<file path="config.mk">
export PLATFORM = ihp-sg13g2
export DESIGN_NAME = accel_cmd_ctrl
export DESIGN_NICKNAME = d
export VERILOG_FILES = /design/src/rtl/accel_cmd_pkg.sv /design/src/rtl/accel_cfg_regs.sv /design/src/rtl/accel_cmd_ctrl.sv
export SDC_FILE = /design/constraint.sdc
export NUM_CORES = 1
export LEC_CHECK = 0
export ABC_AREA = 1
export CAP_MARGIN = 10
export CELL_PAD_IN_SITES_DETAIL_PLACEMENT = 0
export CELL_PAD_IN_SITES_GLOBAL_PLACEMENT = 1
export CORE_MARGIN = 30
export CORE_UTILIZATION = 49
export CTS_BUF_LIST = sg13g2_buf_2 sg13g2_buf_4 sg13g2_buf_8
export CTS_CLUSTER_SIZE = 8
export DETAILED_ROUTE_END_ITERATION = 8
export DONT_BUFFER_PORTS = 1
export GPL_ROUTABILITY_DRIVEN = 0
export GPL_TIMING_DRIVEN = 0
export PLACE_DENSITY_LB_ADDON = 0.1
export SYNTH_ARGS = -nofsm -noshare
export SYNTH_HDL_FRONTEND = slang
export SYNTH_SLANG_ARGS = --single-unit
export TNS_END_PERCENT = 50
</file>
<file path="constraint.sdc">
create_clock -name clk -period 1.25 [get_ports clk]
set_input_delay 0.25 -clock clk [delete_from_list [all_inputs] [get_ports clk]]
set_output_delay 0.25 -clock clk [all_outputs]
set_load 0.01 [all_outputs]
</file>
<file path="src/rtl/accel_cmd_pkg.sv">
// -----------------------------------------------------------------------------
// accel_cmd_pkg
//
// Shared definitions for the matrix-accelerator command controller:
//   - funct codes of the custom instructions this block understands
//   - controller FSM state encoding
//   - sticky error codes reported on err_o
//
// Optional feature macro: ACCEL_CMD_CTRL_RESP_EN adds the RESP state.
// -----------------------------------------------------------------------------
package accel_cmd_pkg;

    localparam logic [6:0] FUNCT_INITIATE = 7'h01;
    localparam logic [6:0] FUNCT_SIZE     = 7'h02;
    localparam logic [6:0] FUNCT_ADDR_W   = 7'h04;
    localparam logic [6:0] FUNCT_ADDR_X   = 7'h06;
    localparam logic [6:0] FUNCT_ADDR_R   = 7'h08;

    typedef enum logic [1:0] {
        ST_IDLE   = 2'd0,
        ST_LAUNCH = 2'd1,
        ST_BUSY   = 2'd2
`ifdef ACCEL_CMD_CTRL_RESP_EN
        ,
        ST_RESP   = 2'd3
`endif
    } state_e;

    typedef enum logic [1:0] {
        ERR_NONE          = 2'd0,
        ERR_MISSING_CFG   = 2'd1,
        ERR_ILLEGAL_FUNCT = 2'd2,
        ERR_BAD_OPERAND   = 2'd3
    } err_e;

    // True for the four funct codes that write a configuration register.
    function automatic logic is_cfg_funct(input logic [6:0] funct);
        return (funct == FUNCT_SIZE)   || (funct == FUNCT_ADDR_W) ||
               (funct == FUNCT_ADDR_X) || (funct == FUNCT_ADDR_R);
    endfunction

endpackage

</file>
<file path="src/rtl/accel_cfg_regs.sv">
// -----------------------------------------------------------------------------
// accel_cfg_regs
//
// Holds the size and the three base addresses (W, X, R) with one valid bit
// each. A write is applied only when its operand is legal; an illegal operand
// leaves register and valid bit untouched and raises bad_operand_o for the
// controller to record. Contents persist across runs until reset.
//
// Ports:
//   clk, reset     clock, asynchronous active-low reset
//   wr_en_i        accepted command carrying this block's opcode
//   funct_i        command funct code (non-config codes are ignored here)
//   rs1_i          operand
//   size_o         latched size
//   addr_w_o/x/r   latched addresses
//   all_valid_o    all four registers have been written legally
//   bad_operand_o  current write is a config write with an illegal operand
// -----------------------------------------------------------------------------
module accel_cfg_regs
    import accel_cmd_pkg::*;
#(
    parameter int XLEN      = 64,
    parameter int ADDR_W    = 32,
    parameter int SIZE_W    = 16,
    parameter int MAX_SIZE  = 1024,
    parameter int ALIGN_LG2 = 3
) (
    input  logic              clk,
    input  logic              reset,
    input  logic              wr_en_i,
    input  logic [6:0]        funct_i,
    input  logic [XLEN-1:0]   rs1_i,
    output logic [SIZE_W-1:0] size_o,
    output logic [ADDR_W-1:0] addr_w_o,
    output logic [ADDR_W-1:0] addr_x_o,
    output logic [ADDR_W-1:0] addr_r_o,
    output logic              all_valid_o,
    output logic              bad_operand_o
);

    logic [SIZE_W-1:0] size_q, size_d;
    logic [ADDR_W-1:0] addr_w_q, addr_w_d;
    logic [ADDR_W-1:0] addr_x_q, addr_x_d;
    logic [ADDR_W-1:0] addr_r_q, addr_r_d;
    // valid bit order: [0] size, [1] W, [2] X, [3] R
    logic [3:0]        valid_q, valid_d;

    logic size_legal;
    logic addr_legal;

    assign size_legal = (rs1_i[XLEN-1:SIZE_W] == '0) &&
                        (rs1_i[SIZE_W-1:0] != '0) &&
                        (rs1_i[SIZE_W-1:0] <= SIZE_W'(MAX_SIZE));

    assign addr_legal = (rs1_i[XLEN-1:ADDR_W] == '0) &&
                        (rs1_i[ALIGN_LG2-1:0] == '0);

    always_comb begin
        // NOTE: every signal gets its hold value first, so no branch can leave
        // one unassigned and infer a latch.
        size_d        = size_q;
        addr_w_d      = addr_w_q;
        addr_x_d      = addr_x_q;
        addr_r_d      = addr_r_q;
        valid_d       = valid_q;
        bad_operand_o = 1'b0;

        if (wr_en_i) begin
            case (funct_i)
                FUNCT_SIZE: begin
                    if (size_legal) begin
                        size_d     = rs1_i[SIZE_W-1:0];
                        valid_d[0] = 1'b1;
                    end else begin
                        bad_operand_o = 1'b1;
                    end
                end
                FUNCT_ADDR_W: begin
                    if (addr_legal) begin
                        addr_w_d   = rs1_i[ADDR_W-1:0];
                        valid_d[1] = 1'b1;
                    end else begin
                        bad_operand_o = 1'b1;
                    end
                end
                FUNCT_ADDR_X: begin
                    if (addr_legal) begin
                        addr_x_d   = rs1_i[ADDR_W-1:0];
                        valid_d[2] = 1'b1;
                    end else begin
                        bad_operand_o = 1'b1;
                    end
                end
                FUNCT_ADDR_R: begin
                    if (addr_legal) begin
                        addr_r_d   = rs1_i[ADDR_W-1:0];
                        valid_d[3] = 1'b1;
                    end else begin
                        bad_operand_o = 1'b1;
                    end
                end
                default: ;
            endcase
        end
    end

    // NOTE: these registers are reset (not left as uninitialised storage)
    // because the valid bits gate INITIATE and the outputs must read zero.
    always_ff @(posedge clk or negedge reset) begin
        if (!reset) begin
            size_q   <= '0;
            addr_w_q <= '0;
            addr_x_q <= '0;
            addr_r_q <= '0;
            valid_q  <= '0;
        end else begin
            // NOTE: non-blocking so every flop samples pre-edge values.
            size_q   <= size_d;
            addr_w_q <= addr_w_d;
            addr_x_q <= addr_x_d;
            addr_r_q <= addr_r_d;
            valid_q  <= valid_d;
        end
    end

    assign size_o      = size_q;
    assign addr_w_o    = addr_w_q;
    assign addr_x_o    = addr_x_q;
    assign addr_r_o    = addr_r_q;
    assign all_valid_o = &valid_q;

endmodule

</file>
<file path="src/rtl/accel_cmd_ctrl.sv">
// -----------------------------------------------------------------------------
// accel_cmd_ctrl
//
// RoCC-style command controller for the matrix accelerator. Commands arrive
// on a valid/ready handshake and are accepted only in IDLE. Commands with a
// foreign opcode are accepted and dropped. Config writes go to
// accel_cfg_regs; INITIATE launches the datapath (one-cycle start_o), after
// which a saturating counter measures BUSY cycles until done_i.
//
// Ports:
//   clk, reset                 clock, asynchronous active-low reset
//   cmd_valid_i / cmd_ready_o  command handshake
//   cmd_inst_funct_i           funct code
//   cmd_inst_opcode_i          opcode (only OPCODE is acted on)
//   cmd_inst_rd_i              destination register echoed in the response
//   cmd_rs1_i                  operand
//   cfg_size_o, cfg_addr_*_o   latched configuration
//   start_o                    one-cycle launch pulse
//   busy_o                     high from launch until the cycle after done_i
//   done_i                     datapath completion pulse (ignored unless BUSY)
//   err_o                      sticky error code (see accel_cmd_pkg::err_e)
//   resp_*                     response channel (macro build only)
//
// Optional feature macro: ACCEL_CMD_CTRL_RESP_EN. When defined, completion
// moves to RESP and presents {err_o, cycle count} with the captured rd until
// resp_ready_i. When undefined, BUSY returns straight to IDLE.
// -----------------------------------------------------------------------------
module accel_cmd_ctrl
    import accel_cmd_pkg::*;
#(
    parameter int         XLEN      = 64,
    parameter int         ADDR_W    = 32,
    parameter int         SIZE_W    = 16,
    parameter int         MAX_SIZE  = 1024,
    parameter int         ALIGN_LG2 = 3,
    parameter logic [6:0] OPCODE    = 7'h0B
) (
    input  logic              clk,
    input  logic              reset,
    input  logic              cmd_valid_i,
    output logic              cmd_ready_o,
    input  logic [6:0]        cmd_inst_funct_i,
    input  logic [6:0]        cmd_inst_opcode_i,
    input  logic [4:0]        cmd_inst_rd_i,
    input  logic [XLEN-1:0]   cmd_rs1_i,
    output logic [SIZE_W-1:0] cfg_size_o,
    output logic [ADDR_W-1:0] cfg_addr_w_o,
    output logic [ADDR_W-1:0] cfg_addr_x_o,
    output logic [ADDR_W-1:0] cfg_addr_r_o,
    output logic              start_o,
    output logic              busy_o,
    input  logic              done_i,
    output logic [1:0]        err_o
`ifdef ACCEL_CMD_CTRL_RESP_EN
    ,
    output logic              resp_valid_o,
    input  logic              resp_ready_i,
    output logic [4:0]        resp_rd_o,
    output logic [XLEN-1:0]   resp_data_o
`endif
);

    localparam int CNT_W = XLEN - 2;

    state_e           state_q, state_d;
    err_e             err_q, err_d;
    logic [CNT_W-1:0] cnt_q, cnt_d;

    logic own_cmd;
    logic is_initiate;
    logic cfg_all_valid;
    logic cfg_bad_operand;

    assign cmd_ready_o = (state_q == ST_IDLE);
    // Foreign opcodes still complete the handshake; they just never act.
    assign own_cmd     = cmd_valid_i && cmd_ready_o &&
                         (cmd_inst_opcode_i == OPCODE);
    assign is_initiate = (cmd_inst_funct_i == FUNCT_INITIATE);

    accel_cfg_regs #(
        .XLEN      (XLEN),
        .ADDR_W    (ADDR_W),
        .SIZE_W    (SIZE_W),
        .MAX_SIZE  (MAX_SIZE),
        .ALIGN_LG2 (ALIGN_LG2)
    ) u_cfg_regs (
        .clk           (clk),
        .reset         (reset),
        .wr_en_i       (own_cmd),
        .funct_i       (cmd_inst_funct_i),
        .rs1_i         (cmd_rs1_i),
        .size_o        (cfg_size_o),
        .addr_w_o      (cfg_addr_w_o),
        .addr_x_o      (cfg_addr_x_o),
        .addr_r_o      (cfg_addr_r_o),
        .all_valid_o   (cfg_all_valid),
        .bad_operand_o (cfg_bad_operand)
    );

`ifdef ACCEL_CMD_CTRL_RESP_EN
    logic [4:0] rd_q, rd_d;
`else
    logic unused_rd;
    assign unused_rd = ^cmd_inst_rd_i;
`endif

    always_comb begin
        state_d = state_q;
        err_d   = err_q;
        cnt_d   = cnt_q;
`ifdef ACCEL_CMD_CTRL_RESP_EN
        rd_d    = rd_q;
`endif

        case (state_q)
            ST_IDLE: begin
                if (own_cmd) begin
                    if (is_initiate) begin
                        if (cfg_all_valid) begin
                            err_d   = ERR_NONE;
                            cnt_d   = '0;
                            state_d = ST_LAUNCH;
`ifdef ACCEL_CMD_CTRL_RESP_EN
                            rd_d    = cmd_inst_rd_i;
`endif
                        end else begin
                            err_d = ERR_MISSING_CFG;
                        end
                    end else if (is_cfg_funct(cmd_inst_funct_i)) begin
                        if (cfg_bad_operand) begin
                            err_d = ERR_BAD_OPERAND;
                        end
                    end else begin
                        err_d = ERR_ILLEGAL_FUNCT;
                    end
                end
            end
            ST_LAUNCH: begin
                state_d = ST_BUSY;
            end
            ST_BUSY: begin
                if (cnt_q != '1) begin
                    cnt_d = cnt_q + CNT_W'(1);
                end
                if (done_i) begin
`ifdef ACCEL_CMD_CTRL_RESP_EN
                    state_d = ST_RESP;
`else
                    state_d = ST_IDLE;
`endif
                end
            end
`ifdef ACCEL_CMD_CTRL_RESP_EN
            ST_RESP: begin
                if (resp_ready_i) begin
                    state_d = ST_IDLE;
                end
            end
`endif
            default: begin
                state_d = ST_IDLE;
            end
        endcase
    end

    always_ff @(posedge clk or negedge reset) begin
        if (!reset) begin
            state_q <= ST_IDLE;
            err_q   <= ERR_NONE;
            cnt_q   <= '0;
`ifdef ACCEL_CMD_CTRL_RESP_EN
            rd_q    <= '0;
`endif
        end else begin
            state_q <= state_d;
            err_q   <= err_d;
            cnt_q   <= cnt_d;
`ifdef ACCEL_CMD_CTRL_RESP_EN
            rd_q    <= rd_d;
`endif
        end
    end

    assign start_o = (state_q == ST_LAUNCH);
    assign busy_o  = (state_q == ST_LAUNCH) || (state_q == ST_BUSY);
    assign err_o   = err_q;

`ifdef ACCEL_CMD_CTRL_RESP_EN
    assign resp_valid_o = (state_q == ST_RESP);
    assign resp_rd_o    = rd_q;
    assign resp_data_o  = {err_q, cnt_q};
`endif

endmodule

</file>
==> impl_metrics.ini, run 1 <==
[layout]
diodes = 0
syn_to_final_growth_pct = 26.14
final-instance-count-excl-fill = 643
design.final.nets = 724
drive_above_1_share_pct = 19.13

[power]
p_leak_nw = 521.5
ir_drop_mv = 7.559
internal_power_w = 0.007198
total_power_w = 0.008410
clockPowerShare_pct = 36.2
seq_power_share_pct = 61.8
p_sw_w = 0.001211
power_density_relative_to_cell_area_nw_per_um2 = 717.3
fraction_of_power_consumed_by_combinational_cells_pct = 2.0
switching_share_pct = 14.40

[sta]
final.min_clock_period_ns = 1.234
setup-violations-final = 0
worst_hold_slack_ns = -0.05738
max_transition_viols_final = 0
timing.setup.tns_ns = 0
worst_slew_margin_rel_pct = 85.61
worst-slew-pin-transition_ns = 0.3607
final_critical_path_setup_slack_ns = 0.01633
rsz0062_at_grt = yes
report.final.hold_viol_count = 34
fmaxAchievable_mhz = 810.6
max_fanout_violation_count = 2
final_min_period_over_clock_period_pct = 98.69
worst_clock_skew_ns = 0.01082

[floorplanning]
die_y_um = 197.7
io-pin-count = 204
die_w_um = 197.7
core_um2 = 18680
num_tap_cells = 0
floorplan.rows = 36
fp.dieArea_um2 = 39100
initial_core_util_pct = 49.76

[global_route]
antenna_found_initial = 0
largest_net_degree_at_the_start_of_global_routing = 101
grt_remaining_overflow = 0
groute.usage.overall_pct = 8.176
grt_pass1_vias = 4094
grt_first_pass_wirelength_mm = 34.37

[routing]
via_count = 3961
antenna_left = 0
viasPerCell = 6.160
drt-pass1-iter-count = 4
route.final.wire_length_mm = 24.69
initialDrtViolationCount = 195
wire_per_inst_um = 38.40
remaining_drc_errors = 0

[setup_path]
critical_path.startpoint_type = flip-flop
critPathMaxFanout = 8
timing.critical_path.to_type = flip-flop
crit_type = reg2reg
worstPathArrival_ns = 1.52
critPathRequiredTime_ns = 1.54

[job]
drv_cap = 0

[clock_network]
clock-root-buffer = buf_4
ctsHtreeMaxLevel = 5
tritoncts = done
clock_latency_ns = 0.44
cts-root-to-sink-buffers = 3
cts_inserted_buffers = 49
clkTransAtPathRegs_ns = 0.04
cts.sink_count = 120

[synthesis]
synth_area_per_cell_um2 = 18.12
cell_area_after_synthesis_um2 = 9295
yosysWarnings = 1
post_synth_inst_count = 513
synth_seq_area_share_pct = 63.24
post_synthesis_register_bit_count = 120
post_synth_num_cell_types = 21
mappedNetlistNets = 600

[run_status]
failed_checks = hold timing, fanout limit
outcome = finished, violations left

[placement]
dp.final_hpwl_mm = 18.29
dp_slack_ns = -0.3546
place.detailed.instances = 533
place.port_buffers = 0

[hold_path]
path_type_of_the_worst_min_delay_path = in2async
[stage by stage]
step / area (µm²) / util, %
2_1_floorplan: 9295 / -
3_3_place_gp: 9295 / 49.76
3_5_place_dp: 9440 / 50.53
4_1_cts: 11180 / 59.83
5_1_grt: 11720 / 62.76
6_report: 11720 / 62.76
[cells in the mapped netlist, drive strengths merged]
cell	count	area [µm²]
dfrbpq	120	5879
nand2	129	968.9
nor4	4	54.43
and2	1	9.072
nand4	5	54.43
inv	47	261.3
nand2b	5	45.36
o21ai	99	898.1
nand3	10	90.72
nor3	5	59.88
nor2b	17	154.2
a21oi	1	9.072
nor2	46	341.1
buf	24	469.9
[cell families (layout without fill, tap and decap cells)]
logic type             Yosys count  after routing  synth area share (%)
DFF                            120            120                 63.24
buffers and inverters           71            201                 7.866
AOI/OAI and AO/OA              100            100                 9.760
and+or+nand+nor                222            222                 19.13
[worst max-delay path: stages, from the launching register on]
cell and delay (ns):
dfrbpq_1 0.19, nor2_2 0.12, nand3_1 0.11, buf_4 0.11, nor4_2 0.11, nand2_2 0.09
buf_8 0.11, buf_8 0.09, buf_16 0.08, o21ai_1 0.09
[power groups by stage]
stage	clock (W)	combinational, W	sequential (W)
after floorplan	0	0.0000534	0.00525
after global placement	0	0.0000686	0.00525
after detailed placement	0	0.0000703	0.00525
after CTS	0.00307	0.000154	0.00520
after global routing	0.00326	0.000187	0.00519
final	0.00304	0.000171	0.00520
[final cells by class]
class	count	area, µm²
fill	912	6956
multi-input combinational	322	2729
clock buffer	49	856.4
buffer	24	589.7
timing repair buffer	73	1363
clock inverter	8	43.55
sequential	120	5880
inverter	47	263.1
[cells in the final DEF (no fill, tap or decap), types with 2 or more instances in the layout]
cell type / count
o21ai_1: 99
buf_8: 34
nor2_2: 3
nand2_1: 115
buf_16: 12
nor3_2: 2
nand3_1: 10
nand2_2: 14
buf_4: 49
nor2_1: 43
dlygate4sd3_1: 41
buf_1: 8
inv_2: 4
nor3_1: 3
nor2b_1: 17
nand4_1: 5
inv_1: 51
nand2b_1: 5
nor4_2: 3
dfrbpq_1: 119
[metal layers]
metal	share of wire [%]	wire, µm	track usage [%]
Metal2	52	12790	19.74
Metal3	47	11530	13.61
Metal4	1.4	354	0
Metal5	0.036	9	0
[registers in the layout, summed over array words and instances, names as in the netlist]
signal and flops:
state_q 2, err_o 2, u_cfg_regs.size_o 16, u_cfg_regs.addr_w_o 32
u_cfg_regs.addr_x_o 32, u_cfg_regs.addr_r_o 32, u_cfg_regs.valid_q 4
[what timing repair did]
action,4_1_cts,5_1_grt
pin swaps,7,10
setup buffers,2,6
hold buffers,37,5
gates resized for setup,47,34
endpoints found under the hold margin,91,19
setup endpoints to repair,98,93
gates cloned,0,0
[worst paths after layout]
path                                        from                 endpoint  slack, ns  cells past startpoint
setup / recovery                      state_q[0]  u_cfg_regs.addr_w_o[15]       0.02                      9
hold / removal                             reset     u_cfg_regs.size_o[9]      -0.06                      0
setup reg to reg                      state_q[0]  u_cfg_regs.addr_w_o[15]       0.02                      9
hold reg to reg            u_cfg_regs.valid_q[0]    u_cfg_regs.valid_q[0]       0.28                      1
max in group asynchronous                  reset     u_cfg_regs.size_o[4]       0.47                      3
min in group clk            cmd_inst_opcode_i[1]               state_q[0]       0.02                      4
No activity file was read; power rests on OpenSTA's default activity.
==> run 2, diff against run 1 <==
ABC_AREA = unset   (was 1)
CORE_UTILIZATION = 50   (was 49)
==> run 2 against run 1 <==
The flow finishes with violations (hold timing, fanout limit, setup timing). Count of clock-buffer cells in the layout did not move. Hold slack better by 0.0085 ns. Die area fell by 4.1%. Clock skew decreased by 0.0045 ns. Maximum frequency fell by 16%. Non-clock buffer count shrank 2. Global-route usage decreased by 0.37 points. Wire length shrank 9.8%. Total power fell by 0.30%. Utilization is 2.4 points higher. Via count fell by 26%. Critical endpoint is now u_cfg_regs.addr_w_o[6].
==> impl_metrics.ini, run 2 <==
[sta]
worst_hold_slack_ns = -0.04890
max_transition_viols_final = 0
final.min_clock_period_ns = 1.464
worst_slew_margin_rel_pct = 90.12
setup-violations-final = 115
report.final.hold_viol_count = 68
max_fanout_violation_count = 1
rsz0062_at_grt = yes
worst_clock_skew_ns = 0.006293
fmaxAchievable_mhz = 682.9
final_min_period_over_clock_period_pct = 117.1
final_critical_path_setup_slack_ns = -0.2143
worst-slew-pin-transition_ns = 0.2477

[layout]
n_fill_cell = 738
design.final.nets = 534
multi_input_area_um2 = 2638
final_common_cell = dfrbpq_1
drive_above_1_share_pct = 21.63
post-route-util_pct = 65.18
diodes = 0
seqCellArea_um2 = 5882
layout.cells.most_common_list = dfrbpq_1, mux2_1, dlygate4sd3_1, buf_4, buf_8
syn_to_final_growth_pct = 28.38

[clock_network]
cts_inserted_buffers = 49
clkTransAtPathRegs_ns = 0.04
tritoncts = done
ctsHtreeMaxLevel = 5
clock-root-buffer = buf_4
cts-root-to-sink-buffers = 3
clock_latency_ns = 0.42
cts.sink_count = 120

[power]
p_leak_nw = 494.4
ir_drop_mv = 11.86
total_power_w = 0.008385
power_density_relative_to_cell_area_nw_per_um2 = 731.3

[setup_path]
setup.reg_to_reg.worst_slack_ns = -0.21
slowest_cell_on_the_critical_path = dfrbpq_2
critPathMaxFanout = 8
path_buf_inv = 3
worstPathArrival_ns = 1.76
critPathRequiredTime_ns = 1.54
cp_top_family = simple AND/OR/NAND/NOR gates
timing.rr.end = u_cfg_regs.addr_w_o[6]
critical_path.startpoint_type = flip-flop
cpPeakStageDelay_ns = 0.19
timing.critical_path.to_type = flip-flop
crit_chain = nor4_2 -> nand4_1 -> nor4_2 -> nand2_2 -> or3_1 -> buf_8 -> buf_16 -> buf_16 -> mux2_1
crit_type = reg2reg
worst-r2r-cell-count = 9
reg2reg_from = state_q[1]

[routing]
remaining_drc_errors = 0
via_count = 2943
drt-pass1-iter-count = 4
antenna_left = 0
wire_per_inst_um = 49.18
viasPerCell = 6.497
initialDrtViolationCount = 125
route.final.wire_length_mm = 22.28

[job]
drv_cap = 0

[synthesis]
synth.largest_area_cell = dfrbpq_1
post_synth_num_cell_types = 27
mappedNetlistNets = 402
synth_top_cells_by_area = dfrbpq_1, mux2_1, buf_16, nor4_1, and2_1
post_synthesis_register_bit_count = 120
synth_area_per_cell_um2 = 28.35
most_used_standard_cells_in_the_synthesized_netlist = dfrbpq_1, mux2_1, and2_1
yosysWarnings = 1
dominantRegCellSynth = dfrbpq_1
synthMostInstantiatedCell = dfrbpq_1
cell_area_after_synthesis_um2 = 8930
synth_seq_area_share_pct = 65.83
synth_largest_type_area_fraction_pct = 65.83
post_synth_inst_count = 315

[placement]
place.port_buffers = 0
dp.final_hpwl_mm = 16.11

[run_status]
failed_checks = hold timing, fanout limit, setup timing
outcome = finished, violations left

[global_route]
antenna_found_initial = 0
grt_first_pass_wirelength_mm = 30.23
grt_remaining_overflow = 0
groute.usage.overall_pct = 7.802
grt_pass1_vias = 3301
largest_net_degree_at_the_start_of_global_routing = 78

[floorplanning]
fp.dieArea_um2 = 37500
core_um2 = 17590
die_y_um = 193.6
initial_core_util_pct = 50.77
die_w_um = 193.6
num_tap_cells = 0
floorplan.rows = 35
io-pin-count = 204

[hold_path]
path_type_of_the_worst_min_delay_path = in2async
==> run 2: changes by cell type after synthesis, moves of 7 or more <==
cell	delta
inv_1	-39
nand2_1	-117
nand3_1	-7
nand2_2	-8
o21ai_1	-96
nor4_1	+12
buf_8	-10
mux2_1	+100
and2_1	+16
nor2b_1	-13
nor2_1	-41
==> run 2: layout make-up <==
| class | count | share of cell area [%] |
|---|---|---|
| Multi-Input combinational cell | 176 | 23.01 |
| Buffer | 14 | 4.779 |
| Inverter | 5 | 0.2374 |
| Clock buffer | 49 | 7.470 |
| Timing Repair Buffer | 81 | 12.82 |
| Sequential cell | 120 | 51.31 |
| Clock inverter | 8 | 0.3798 |
==> run 2: cell families (layout without fill, tap and decap cells) <==
group / Yosys count / after routing / share of synthesized area [%]
xor+xnor: 2 / 2 / 0.3251
buf+inv: 19 / 157 / 4.998
flops: 120 / 120 / 65.83
simple gates: 69 / 69 / 8.005
mux: 100 / 100 / 20.32
compound gates: 5 / 5 / 0.5278
==> run 2: worst max-delay path by stage <==
stage / endpoint / cells after the start / slack (ns) / start
6_report: u_cfg_regs.addr_w_o[6] / 9 / -0.21 / state_q[1]
5_1_grt: u_cfg_regs.addr_w_o[6] / 9 / -0.30 / state_q[1]
4_1_cts: u_cfg_regs.addr_w_o[9] / 9 / -0.20 / state_q[1]
3_5_place_dp: u_cfg_regs.addr_w_o[9] / 9 / -0.59 / cmd_rs1_i[57]
3_3_place_gp: u_cfg_regs.addr_w_o[6] / 8 / -0.32 / cmd_rs1_i[57]
2_1_floorplan: u_cfg_regs.addr_w_o[10] / 8 / -0.14 / cmd_rs1_i[40]
==> run 2: metal layers <==
metal / wire [µm] / track usage [%] / share of wire (%) / vias up
Metal5: 0 / 0 / 0 / -
Metal3: 11000 / 13.63 / 49 / 4
Metal4: 9 / 0 / 0.040 / 0
Metal1: - / - / - / 1509
Metal2: 11270 / 18.00 / 51 / 1430
==> run 2: power breakdown <==
group / internal [W] / total, W / switching, W
clock network: 0.00191 / 0.00304 / 0.00112
registers: 0.00519 / 0.00520 / 0.00000301
logic: 0.0000852 / 0.000150 / 0.0000646
total: 0.00719 / 0.00838 / 0.00119
==> run 2: metrics by stage <==
step / TNS [ns] / hold slack (ns) / instances / setup slack [ns] / instance area [µm²]
global placement: -29.79 / 0.2730 / 315 / -0.3180 / 9003
global route: -23.79 / 0.009489 / 453 / -0.2951 / 11470
detailed placement: -50.41 / 0.2759 / 325 / -0.5945 / 9076
CTS: -16.25 / 0.003034 / 437 / -0.2039 / 11180
floorplan: -9.726 / 0.2629 / 315 / -0.1355 / 9003
finish: -15.21 / -0.04890 / 453 / -0.2143 / 11470
==> run 2: timing repair <==
item | in CTS | in global routing
gates cloned | 0 | 0
endpoints found under the setup margin | 116 | 110
hold buffers | 39 | 2
gates resized for setup | 49 | 17
endpoints found under the hold margin | 114 | 5
setup buffers | 16 | 8
pin swaps | 6 | 3
==> run 3, diff against run 2 <==
CORE_UTILIZATION = 51   (was 50)
==> run 3 against run 2 <==
The run still ends with hold timing, fanout limit, setup timing unresolved. Die area fell by 1.4%. Sequential cell count did not move. Final area fell by 1.1%. Clock power barely moved. Cell count fell by 1.8%. Combinational power fell by 19%. Clock skew fell by 0.00056 ns. Register-to-register slack improved by 0.03 ns. Utilization rose by 1.6 points. Sequential power barely moved. Largest cell class unchanged. Highest routed layer unchanged.
==> impl_metrics.ini, run 3 (same netlist as run 2, synthesis figures left out) <==
[floorplanning]
initial_core_util_pct = 52.64
fp.dieArea_um2 = 36990
die_w_um = 192.3
die_y_um = 192.3
num_tap_cells = 0
io-pin-count = 204
core_um2 = 16960
floorplan.rows = 34

[global_route]
groute.usage.overall_pct = 7.885
largest_net_degree_at_the_start_of_global_routing = 116
antenna_found_initial = 0
grt_pass1_vias = 3289
grt_first_pass_wirelength_mm = 30.52
grt_remaining_overflow = 0

[setup_path]
crit_type = reg2reg
reg2reg_from = state_q[1]
critical_path.startpoint_type = flip-flop
critPathRequiredTime_ns = 1.55
cpPeakStageDelay_ns = 0.19
cp_top_family = simple AND/OR/NAND/NOR gates
path_buf_inv = 4
critPathMaxFanout = 8
critical_path.startpoint = state_q[1]
crit_chain = nor4_2 -> nand4_1 -> buf_2 -> nor4_2 -> nand2_2 -> or3_1 -> buf_8 -> buf_16 -> buf_16 -> mux2_1
worstPathArrival_ns = 1.73
timing.critical_path.to_type = flip-flop
slowest_cell_on_the_critical_path = dfrbpq_2

[sta]
max_transition_viols_final = 0
final_critical_path_setup_slack_ns = -0.1877
max_fanout_violation_count = 1
worst_slew_margin_rel_pct = 89.87
rsz0062_at_grt = yes
report.final.hold_viol_count = 104
setup-violations-final = 112
fmaxAchievable_mhz = 695.5
final_min_period_over_clock_period_pct = 115.0
worst_clock_skew_ns = 0.005731
worst_hold_slack_ns = -0.04712
worst-slew-pin-transition_ns = 0.2539
final.min_clock_period_ns = 1.438

[job]
drv_cap = 0

[run_status]
failed_checks = hold timing, fanout limit, setup timing
outcome = finished, violations left

[power]
power_density_relative_to_cell_area_nw_per_um2 = 738.1
ir_drop_mv = 13.89
p_leak_nw = 458.5
total_power_w = 0.008367

[placement]
dp_slack_ns = -0.5784
dp.final_hpwl_mm = 16.16
place.detailed.instances = 325
place.port_buffers = 0

[layout]
drive_above_1_share_pct = 22.02
layout.cells.most_common_list = dfrbpq_1, mux2_1, dlygate4sd3_1, buf_4, buf_8
diodes = 0
n_fill_cell = 697
final-instance-count-excl-fill = 445
final_common_cell = dfrbpq_1
design.final.nets = 526
syn_to_final_growth_pct = 26.94
post-route-util_pct = 66.82

[clock_network]
cts-root-to-sink-buffers = 3
cts.sink_count = 120
clkTransAtPathRegs_ns = 0.04
cts_inserted_buffers = 49
clock-root-buffer = buf_4
tritoncts = done
ctsHtreeMaxLevel = 5
clock_latency_ns = 0.42

[routing]
viasPerCell = 6.573
antenna_left = 0
remaining_drc_errors = 0
wire_per_inst_um = 49.61
initialDrtViolationCount = 111
via_count = 2925
route.final.wire_length_mm = 22.08
drt-pass1-iter-count = 3

[hold_path]
path_type_of_the_worst_min_delay_path = in2async
==> run 3: final timing paths <==
path / end / slack [ns] / cells after the start
max in group asynchronous: u_cfg_regs.addr_w_o[6] / 0.77 / 1
min in group clk: state_q[0] / 0.03 / 3
setup / recovery: u_cfg_regs.addr_w_o[5] / -0.19 / 10
hold / removal: u_cfg_regs.valid_q[1] / -0.05 / 0
setup reg to reg: u_cfg_regs.addr_w_o[5] / -0.19 / 10
hold reg to reg: u_cfg_regs.valid_q[1] / 0.28 / 1
==> run 3: stage by stage <==
stage / TNS (ns) / instance area, µm² / hold WS [ns]
CTS: -16.41 / 11090 / 0.009385
global placement: -29.28 / 9003 / 0.2774
finish: -15.48 / 11340 / -0.04712
floorplan: -9.726 / 9003 / 0.2629
global route: -24.55 / 11340 / 0.007435
detailed placement: -48.62 / 9076 / 0.2787
==> run 3: timing repair <==
item,in CTS,in global routing
hold buffers,35,2
setup buffers,15,11
setup endpoints to repair,116,116
resized for setup,46,17
endpoints found under the hold margin,106,1
pin swaps,6,1
==> run 3: routing by layer <==
layer / up-vias / wire, µm / share of wire [%] / GRT usage, %
Metal5: - / 0 / 0 / 0
Metal4: 0 / 18 / 0.082 / 0
Metal3: 8 / 10680 / 48 / 13.60
Metal2: 1440 / 11380 / 52 / 18.42
Metal1: 1477 / - / - / -
==> run 3: report_power, final <==
part / internal (W) / switching [W] / total (W)
sequential: 0.00519 / 0.00000308 / 0.00520
combinational: 0.0000761 / 0.0000447 / 0.000121
clock: 0.00191 / 0.00114 / 0.00305
total: 0.00718 / 0.00118 / 0.00837
==> run 3: area by class of cell <==
cell class | count | area [µm²] | share of cell area [%]
buffer | 14 | 547.9 | 4.834
clock buffer | 49 | 856.4 | 7.554
clock inverter | 8 | 43.55 | 0.3841
inverter | 5 | 27.22 | 0.2401
multi-input combinational | 176 | 2638 | 23.27
sequential | 120 | 5882 | 51.89
timing repair buffer | 73 | 1341 | 11.83
==> run 3: worst reg2reg max path: cells and delay by family, from the launching register on <==
kind                   cells  stage delay (ns)
AND/OR/NAND/NOR            5             0.64
buffers and inverters      4             0.37
flip-flops                 1             0.19
multiplexers               1             0.13
